## src/rtl/wb_write_queue.sv

```systemverilog
// Write-back request queue feeding the register file write port; optional forwarding scan under `WBQ_FORWARD_EN`.
// Latency: a push at edge N presents on rf_we/write_reg/write_data during cycle N+1.
// Backpressure: in_ready drops only when full (registered count); rf_ready=0 holds the head entry stable.
module wb_write_queue #(
    parameter int DEPTH = 4,
    parameter int AW    = 4,
    parameter int DW    = 32
) (
    input  logic                   clk,
    input  logic                   rst_n,
    input  logic                   in_valid,
    output logic                   in_ready,
    input  logic [AW-1:0]          in_reg,
    input  logic [DW-1:0]          in_data,
    output logic                   rf_we,
    input  logic                   rf_ready,
    output logic [AW-1:0]          write_reg,
    output logic [DW-1:0]          write_data,
    input  logic [AW-1:0]          rd_addr,
    output logic                   rd_hit,
    output logic [DW-1:0]          rd_data,
    output logic [$clog2(DEPTH):0] count
);
    localparam int PW = $clog2(DEPTH);
    localparam int CW = PW + 1;

    logic [AW-1:0] reg_q  [DEPTH];
    logic [AW-1:0] reg_d  [DEPTH];
    logic [DW-1:0] data_q [DEPTH];
    logic [DW-1:0] data_d [DEPTH];
    logic [DEPTH-1:0] vld_q, vld_d;
    logic [PW-1:0] head_q, head_d, tail_q, tail_d;
    logic [CW-1:0] count_q, count_d;
    logic push_en, pop_en;

    assign in_ready   = (count_q != CW'(DEPTH));
    assign rf_we      = (count_q != '0);
    assign write_reg  = reg_q[head_q];
    assign write_data = data_q[head_q];
    assign count      = count_q;

    always_comb begin
        reg_d   = reg_q;
        data_d  = data_q;
        vld_d   = vld_q;
        head_d  = head_q;
        tail_d  = tail_q;
        count_d = count_q;
        // Register 0 is hardwired zero: the handshake completes but nothing is stored.
        push_en = in_valid && in_ready && (in_reg != '0);
        pop_en  = rf_we && rf_ready;
        if (push_en) begin
            reg_d[tail_q]  = in_reg;
            data_d[tail_q] = in_data;
            vld_d[tail_q]  = 1'b1;
            tail_d         = tail_q + PW'(1);
        end
        if (pop_en) begin
            vld_d[head_q] = 1'b0;
            head_d        = head_q + PW'(1);
        end
        if (push_en && !pop_en) begin
            count_d = count_q + CW'(1);
        end else if (!push_en && pop_en) begin
            count_d = count_q - CW'(1);
        end
    end

    always_ff @(posedge clk or negedge rst_n) begin
        if (!rst_n) begin
            for (int i = 0; i < DEPTH; i++) begin
                reg_q[i]  <= '0;
                data_q[i] <= '0;
            end
            vld_q   <= '0;
            head_q  <= '0;
            tail_q  <= '0;
            count_q <= '0;
        end else begin
            reg_q   <= reg_d;
            data_q  <= data_d;
            vld_q   <= vld_d;
            head_q  <= head_d;
            tail_q  <= tail_d;
            count_q <= count_d;
        end
    end

`ifdef WBQ_FORWARD_EN
    logic [PW-1:0] fwd_idx;

    // Walk oldest to newest from the head so the newest match overwrites older ones.
    always_comb begin
        rd_hit  = 1'b0;
        rd_data = '0;
        fwd_idx = head_q;
        if (rd_addr != '0) begin
            for (int i = 0; i < DEPTH; i++) begin
                fwd_idx = head_q + PW'(i);
                if (vld_q[fwd_idx] && (reg_q[fwd_idx] == rd_addr)) begin
                    rd_hit  = 1'b1;
                    rd_data = data_q[fwd_idx];
                end
            end
        end
    end
`else
    logic unused_rd_addr;

    assign unused_rd_addr = ^rd_addr;
    assign rd_hit         = 1'b0;
    assign rd_data        = '0;
`endif

endmodule

```

## config.mk

```make
export PLATFORM = ihp-sg13g2
export DESIGN_NAME = wb_write_queue
export DESIGN_NICKNAME = d
export VERILOG_FILES = /design/src/rtl/wb_write_queue.sv
export SDC_FILE = /design/constraint.sdc
export NUM_CORES = 1
export LEC_CHECK = 0
export ABC_AREA = 1
export BUFFER_PORTS_ARGS = -buffer_cell sg13g2_buf_2
export CAP_MARGIN = 20
export CORE_ASPECT_RATIO = 0.75
export CORE_MARGIN = 20
export CORE_UTILIZATION = 45
export DETAILED_ROUTE_END_ITERATION = 16
export PLACE_DENSITY = 0.66
export SETUP_SLACK_MARGIN = 0.05
export SLEW_MARGIN = 5
export SYNTH_ARGS = -nofsm -noshare
export SYNTH_HDL_FRONTEND = slang
export SYNTH_SLANG_ARGS = --single-unit
export TNS_END_PERCENT = 20
```

## constraint.sdc

```tcl
create_clock -name clk -period 1.23 [get_ports clk]
set_input_delay 0.246 -clock clk [delete_from_list [all_inputs] [get_ports clk]]
set_output_delay 0.246 -clock clk [all_outputs]
set_load 0.02 [all_outputs]
```

After elaboration in Yosys (flattened, before gate mapping)
Index checks and enable logic that the tools add are counted.
{ "op_classes": {"n_addsub": 4, "order_cmp": 3, "eq_ne": 1, "n_mux": 14, "bitwise_logic": 2, "n_reduce_logical": 11} }
{ "op_table": {"columns": ["cell", "count"], "rows": [
  ["$bwmux W128", 1],
  ["$mux W32", 3],
  ["$bmux W32 S2", 1],
  ["$demux W32 S2", 1],
  ["$bwmux W16", 1],
  ["$mux W4", 3],
  ["$bmux W4 S2", 1],
  ["$demux W4 S2", 1],
  ["$ge A3 B3 Y1 const B", 2],
  ["$logic_and A1 B1 Y1", 6],
  ["$mux W3", 2],
  ["$not A2 Y3", 2],
  ["$add A2 B1 Y2 const B", 2],
  ["$reduce_bool A4 Y1", 1],
  ["$add A3 B1 Y3 const B", 1],
  ["$lt A3 B1 Y1 const B", 1],
  ["$ne A3 B3 Y1 const B", 1],
  ["$reduce_bool A3 Y1", 1],
  ["$sub A3 B1 Y3 const B", 1],
  ["$logic_not A1 Y1", 2],
  ["$reduce_bool A2 Y1", 1]
]} }
{ "totals": {"register_bits": 151, "output_inout_bits": 74, "wordCells": 46} }

Logic depth before layout (Yosys ltp)
Gate-level depths: netlist (run 1).
{ "logic_depth": {"depth_word": 7, "depth_mapped": 11, "mapped_depth_nobuf": 8} }

Worst setup path before layout (run 1)
Ideal clock, no wire load.
{ "synth_timing": {"kind": "flip-flop to flip-flop", "from": "reg count_q[0] (netlist: count[0])", "to": "reg data_q[33] (netlist bit)", "setup_time_ns": 0.119, "t_arrival_ns": 1.048, "required_ns": 1.111, "slack_ns": 0.063, "path_stages_with_launch": 12, "n_path_buf": 4, "period_less_slack_ns": 1.167, "path_cell_list": "dfrbpq_1 nor2_2 nand2_2 nand3_1 buf_4 nor2_2 buf_8 nand2_2 buf_8 buf_16 nand2_2 nand2_1"} }
{ "synth_via": {"elab_chain_cells": 3} }
{ "synth_rtl": {"columns": ["element", "line_no", "rtl"], "rows": [
  ["start: declaration", "33", "logic [CW-1:0] count_q, count_d;"],
  ["start signal: assignment", "85", "count_q <= count_d;"],
  ["$ne A3 B3 Y1", "36", "assign in_ready = (count_q != CW'(DEPTH));"],
  ["via in_ready", "12", "output logic in_ready,"],
  ["$logic_and A1 B1 Y1 (2 in series)", "50", "push_en = in_valid && in_ready && (in_reg != '0);"],
  ["end signal: assignment", "81", "data_q <= data_d;"],
  ["end: declaration", "29", "logic [DW-1:0] data_q [DEPTH];"]
]} }
The timed path passes the listed nets, and every way through them passes these cells.
A chain may end at the register's enable or synchronous reset.

Worst setup path after layout (run 1)
{ "layout_timing": {"from": "reg head_q[0]", "to": "out write_data[19]"} }
{ "layout_via": {"elab_chain_cells": 4} }
{ "layout_rtl": {"columns": ["element", "line_no", "rtl"], "rows": [
  ["start: declaration", "32", "logic [PW-1:0] head_q, head_d, tail_q, tail_d;"],
  ["start signal: assignment", "76", "head_q <= '0;"],
  ["start signal: assignment", "83", "head_q <= head_d;"],
  ["$not A2 Y3 (not written as such)", "39", "assign write_data = data_q[head_q];"],
  ["$bmux W32 S2", "39", null],
  ["$mux W32 (not written as such) (2 in series)", "39", null],
  ["end: declaration", "18", "output logic [DW-1:0] write_data,"]
]} }
Every way passes these cells. The select of a mux whose other input is x is not followed.

==> flow_summary.ini, run 1 <==
[setup_path]
crit_path_end_kind = output port
crit_chain = buf_16 > buf_4 > a21oi_1 > a22oi_1 > buf_2
crit_slowest_cell = dfrbpq_2
slowest_delay_ps = 240
r2r_setup_slack_ps = -10
required_ps = 980
crit_type = flop to output port
cp_data_arrival_time_ps = 1190
crit_fanout = 8
critPathLaunchType = flop

[finish]
final_cell_mix = nand2_1, nand3_1, dfrbpq_1, buf_2, buf_8
stdcell_area_um2 = 18410
ff_latch_area_um2 = 7403
instances_no_fill = 1163
nNetsFinal = 1200
num_antenna_cells = 0
drive_above_1_share_pct = 29.58
fillers = 1533
fin_util_pct = 61.50
areaGrowthSynthToFinish_pct = 31.53
final_common_cell = nand2_1
multiInputGateArea_um2 = 5719

[floorplan]
die_w_um = 243.6
coreArea_um2 = 29930
start_util_pct = 46.75
die_area_um2 = 46950
chipHeight_um = 192.7
num_rows = 39
pin_count = 118
nWellTaps = 0

[timing]
rsz0062_at_grt = true
fin_crit_ps = 1432
fanout_violations = 1
relSlewSlack_pct = 90.23
max_freq_ghz = 0.6986
final_hold_viol_count = 0
tightestPinTransition_ps = 244.9
period_share_pct = 116.4
skew_ps = 12.95
setup_ws_ps = -201.5
drv_slew = 0
setup-violations-final = 37

[route]
wl_um = 31830
drcViolationCount = 0
wire_per_inst_um = 27.37
via_count = 6683
drtAntennaViolNets = 0
first_pass_iters = 4
drt_first_iter_violations = 303
viasPerCell = 5.746

[global_routing]
grt_pass1_wl_um = 47900
first_global_vias = 7146
use_metal3_pct = 15.40
grt_max_degree = 17
gr-total-overflow = 0
antenna_found_initial = 0
grt_usage_pct = 8.892
grt.busiest_layer = Metal2
grt_util_metal4_pct = 0
use_metal2_pct = 20.69

[logic_synthesis]
synth-seq-cells = 151
netlist_area_um2 = 13990
netlist_instances = 915
synth_area_leaders = dfrbpq_1, nand2_1, nand3_1, a21oi_1, buf_1
seq_area_frac_synth_pct = 52.86
synth_top_area_share_pct = 52.86
yosysWarnings = 1
synth_cell_types = 20
syn_area_per_cell_um2 = 15.29
yosys.area.top_type = dfrbpq_1

[placed_design]
io_buffers = 80
gp_congestion = 0.5010
placed_area_um2 = 15750
hpwlAfterDp_um = 23200
place_inst = 1097

[worst_hold_path]
min_path_type = input pin to flop

[outcome]
violations = fanout limit, setup timing
status = complete, but fails checks

[cts]
root_buffer = buf_8
clk_latency_ps = 380
cts.reportedPaths.clkPinSlew_ps = 20
clk_path_buf_depth = 3
cts_made_buffers = 49
clock-sinks = 151
cts_tree = done
h-tree-depth = 5

[power_and_ir_drop]
p_total_uw = 25350
p_leak_uw = 0.8704
peakVddDrop_mv = 53.30
power.density_nw_per_um2 = 1377

[job]
max-cap-violations = 0
-- timing repair --
action	in CTS	in global routing
setup buffers	5	3
hold buffers	0	0
cloned	0	0
pin swaps	13	30
setup endpoints to repair	98	182
resized for setup	76	84
-- power by group --
| part | switching (uW) | internal, uW |
|---|---|---|
| Sequential | 872 | 9760 |
| Combinational | 4920 | 4200 |
| Clock | 1730 | 3870 |
| Total | 7520 | 17800 |
-- per-stage QoR --
stage	worst slack, ps	setup TNS [ps]	hold WS [ps]
floorplan	62.76	0	264.8
global placement	-144.3	-12170	274.5
detailed placement	-171.9	-14890	277.6
CTS	-211.9	-6783	47.48
global route	-272.3	-12580	26.14
finish	-201.5	-5719	70.04
-- layout make-up --
cell class                 count  area share (%)
sequential                   151           40.22
multi-input combinational    652           31.07
timing repair buffer         262           18.73
clock buffer                  49           8.172
tie                           33           1.301
clock inverter                 9          0.2661
inverter                       7          0.2464
-- metal layers --
metal / up-vias / wire length, um
Metal5: - / 0
Metal4: 0 / 450
Metal3: 84 / 14640
Metal2: 3014 / 16730
Metal1: 3585 / -
-- synth_stat cells --
cell type and count:
nand2_1 346, dfrbpq_1 151, nand3_1 148, a21oi_1 74
buf_1 71, a22oi_1 36, nand2_2 32, buf_2 14
buf_8 12, inv_1 7, buf_4 4, nor2_1 4
xnor2_1 4, buf_16 3, nand2b_1 2, nor2_2 2
nor2b_1 2, nor2b_2 1, nor3_1 1, tielo 1
-- sequential cells by signal (all words and copies together) (netlist names) --
register,cells
data_q,128
reg_q,16
count,3
head_q,2
tail_q,2
-- final timing paths --
| check | from | to | cells past startpoint |
|---|---|---|---|
| max | head_q[0]$_DFFE_PN0P_ | write_data[19] | 5 |
| min | in_data[6] | data_q[102]$_DFFE_PN0P_ | 3 |
| max reg2reg | count[1]$_DFFE_PN0P_ | data_q[8]$_DFFE_PN0P_ | 9 |
| min reg2reg | data_q[108]$_DFFE_PN0P_ | data_q[108]$_DFFE_PN0P_ | 2 |
| max in group asynchronous | rst_n | data_q[15]$_DFFE_PN0P_ | 3 |
| min in group asynchronous | rst_n | data_q[52]$_DFFE_PN0P_ | 2 |
-- kinds of logic after synthesis --
family | Yosys count | synth area share [%]
other | 1 | 0.05187
buffers and inverters | 111 | 8.273
flip-flops | 151 | 52.86
AND/OR/NAND/NOR | 538 | 30.81
AO/OA/AOI/OAI | 110 | 7.589
XOR/XNOR | 4 | 0.4149
-- worst max-delay path, delay by kind of cell, from the launching register on --
family,cells,cell delay (ps)
flip-flops,1,240
buffers and inverters,3,360
AO/OA/AOI/OAI,2,210
Note: power is estimated with default switching activity, not from simulation.
==> run 2, diff against run 1 <==
--- a/config.mk
+++ b/config.mk
@@ -7,12 +7,12 @@
 export LEC_CHECK = 0
 export ABC_AREA = 1
 export BUFFER_PORTS_ARGS = -buffer_cell sg13g2_buf_2
-export CAP_MARGIN = 20
+export CAP_MARGIN = 15
 export CORE_ASPECT_RATIO = 0.75
 export CORE_MARGIN = 20
-export CORE_UTILIZATION = 45
+export CORE_UTILIZATION = 42
 export DETAILED_ROUTE_END_ITERATION = 16
-export PLACE_DENSITY = 0.66
+export PLACE_DENSITY = 0.63
 export SETUP_SLACK_MARGIN = 0.05
 export SLEW_MARGIN = 5
 export SYNTH_ARGS = -nofsm -noshare
==> flow_summary.ini, run 2 (synthesis gave the netlist of run 1 again) <==
[job]
max-cap-violations = 0

[cts]
h-tree-depth = 5
clk_path_buf_depth = 3
clk_latency_ps = 370
root_buffer = buf_8
cts_made_buffers = 49
cts_hold_buf = 0
cts_tree = done
clock-sinks = 151
cts.reportedPaths.clkPinSlew_ps = 30

[floorplan]
die_area_um2 = 49670
die_w_um = 250.8
nWellTaps = 0
chipHeight_um = 198.1
start_util_pct = 42.95
num_rows = 41
coreArea_um2 = 32580
pin_count = 118

[global_routing]
use_metal2_pct = 19.24
grt_max_degree = 17
grt_pass1_wl_um = 48110
use_metal3_pct = 14.49
grt.busiest_layer = Metal2
first_global_vias = 7144
antenna_found_initial = 0
grt_util_metal4_pct = 0
gr-total-overflow = 0
grt_usage_pct = 8.322

[finish]
areaGrowthSynthToFinish_pct = 30.62
drive_above_1_share_pct = 28.72
final_common_cell = nand2_1
final_cell_mix = nand2_1, dfrbpq_1, nand3_1, buf_2, buf_8
nNetsFinal = 1186
largest_reg_flops = 128
top_register = data_q
num_antenna_cells = 0
fillers = 1810

[route]
wl_um = 31390
drcViolationCount = 0
wire_per_inst_um = 27.32
drt_first_iter_violations = 275
viasPerCell = 5.771
via_count = 6631
first_pass_iters = 4
drtAntennaViolNets = 0

[power_and_ir_drop]
power.density_nw_per_um2 = 1367
p_leak_uw = 1.036
peakVddDrop_mv = 41.09

[timing]
final_hold_viol_count = 0
setup_ws_ps = -192.0
fanout_violations = 1
fin_crit_ps = 1422
rsz0062_at_grt = true
setup-violations-final = 36
tns_ps = -5251
holdWs_ps = 69.54
tightestPinTransition_ps = 238.4
period_share_pct = 115.6
max_freq_ghz = 0.7033
relSlewSlack_pct = 90.49
drv_slew = 0
skew_ps = 5.421

[setup_path]
slowest_delay_ps = 210
crit_start = head_q[0]$_DFFE_PN0P_
required_ps = 980
cp_data_arrival_time_ps = 1180
r2r_start = count[1]$_DFFE_PN0P_
crit_path_end_kind = output port
crit_slowest_cell = dfrbpq_2
crit_chain = buf_8 > buf_16 > buf_1 > a21oi_1 > a22oi_1 > buf_2
crit_type = flop to output port
crit_fanout = 7
critPathLaunchType = flop

[worst_hold_path]
min_path_type = input pin to flop
min_from = in_data[26]

[outcome]
violations = fanout limit, setup timing
status = complete, but fails checks

[placed_design]
post-place-ws_ps = -114.0
gp_congestion = 0.4923
io_buffers = 80
hpwlAfterDp_um = 23120
run 2: worst paths after layout:
kind | to | slack (ps) | depth (start not counted)
max in group asynchronous | data_q[38]$_DFFE_PN0P_ | 680 | 3
worst max register to register | data_q[28]$_DFFE_PN0P_ | 60 | 8
worst max-delay path | write_data[29] | -190 | 6
worst min register to register | data_q[36]$_DFFE_PN0P_ | 280 | 2
min in group asynchronous | data_q[79]$_DFFE_PN0P_ | 140 | 1
worst min-delay path | data_q[58]$_DFFE_PN0P_ | 70 | 3
run 2: layout make-up:
cell class	instances	area, um^2	share of cell area, %
flip-flops and latches	151	7401	40.49
multi-input cells	652	5626	30.78
repair buffers	248	3415	18.68
clock buffers	49	1504	8.228
tie cells	33	239.5	1.310
clock inverters	9	48.99	0.2680
inverters	7	45.36	0.2481
run 2: metal layers:
layer	up-vias	wire, um
Metal1	3541	-
Metal2	3016	16330
Metal3	74	14760
Metal4	0	291
Metal5	-	0
run 2: repair_timing:
item	in CTS	in global routing
resized for setup	63	66
setup endpoints to repair	41	179
setup buffers	1	5
pin swaps	17	27
run 2: critical path, delay by kind of cell (launching register included):
family / cells / cell delay (ps)
AO/OA/AOI/OAI: 2 / 190
flip-flops: 1 / 210
buffers and inverters: 4 / 400
run 2: per-stage QoR:
step	cells	power (uW)	cell area, um^2	util, %
finish	1149	24990	18280	56.10
global route	1149	26310	18280	56.10
CTS	1144	24470	17760	54.49
detailed placement	1085	18220	15830	48.58
global placement	1085	18090	15830	48.58
floorplan	947	14890	14230	-
run 2: power by group:
group,switching [uW],internal [uW]
combinational,4750,4000
sequential,856,9750
clock,1750,3880
total,7360,17600
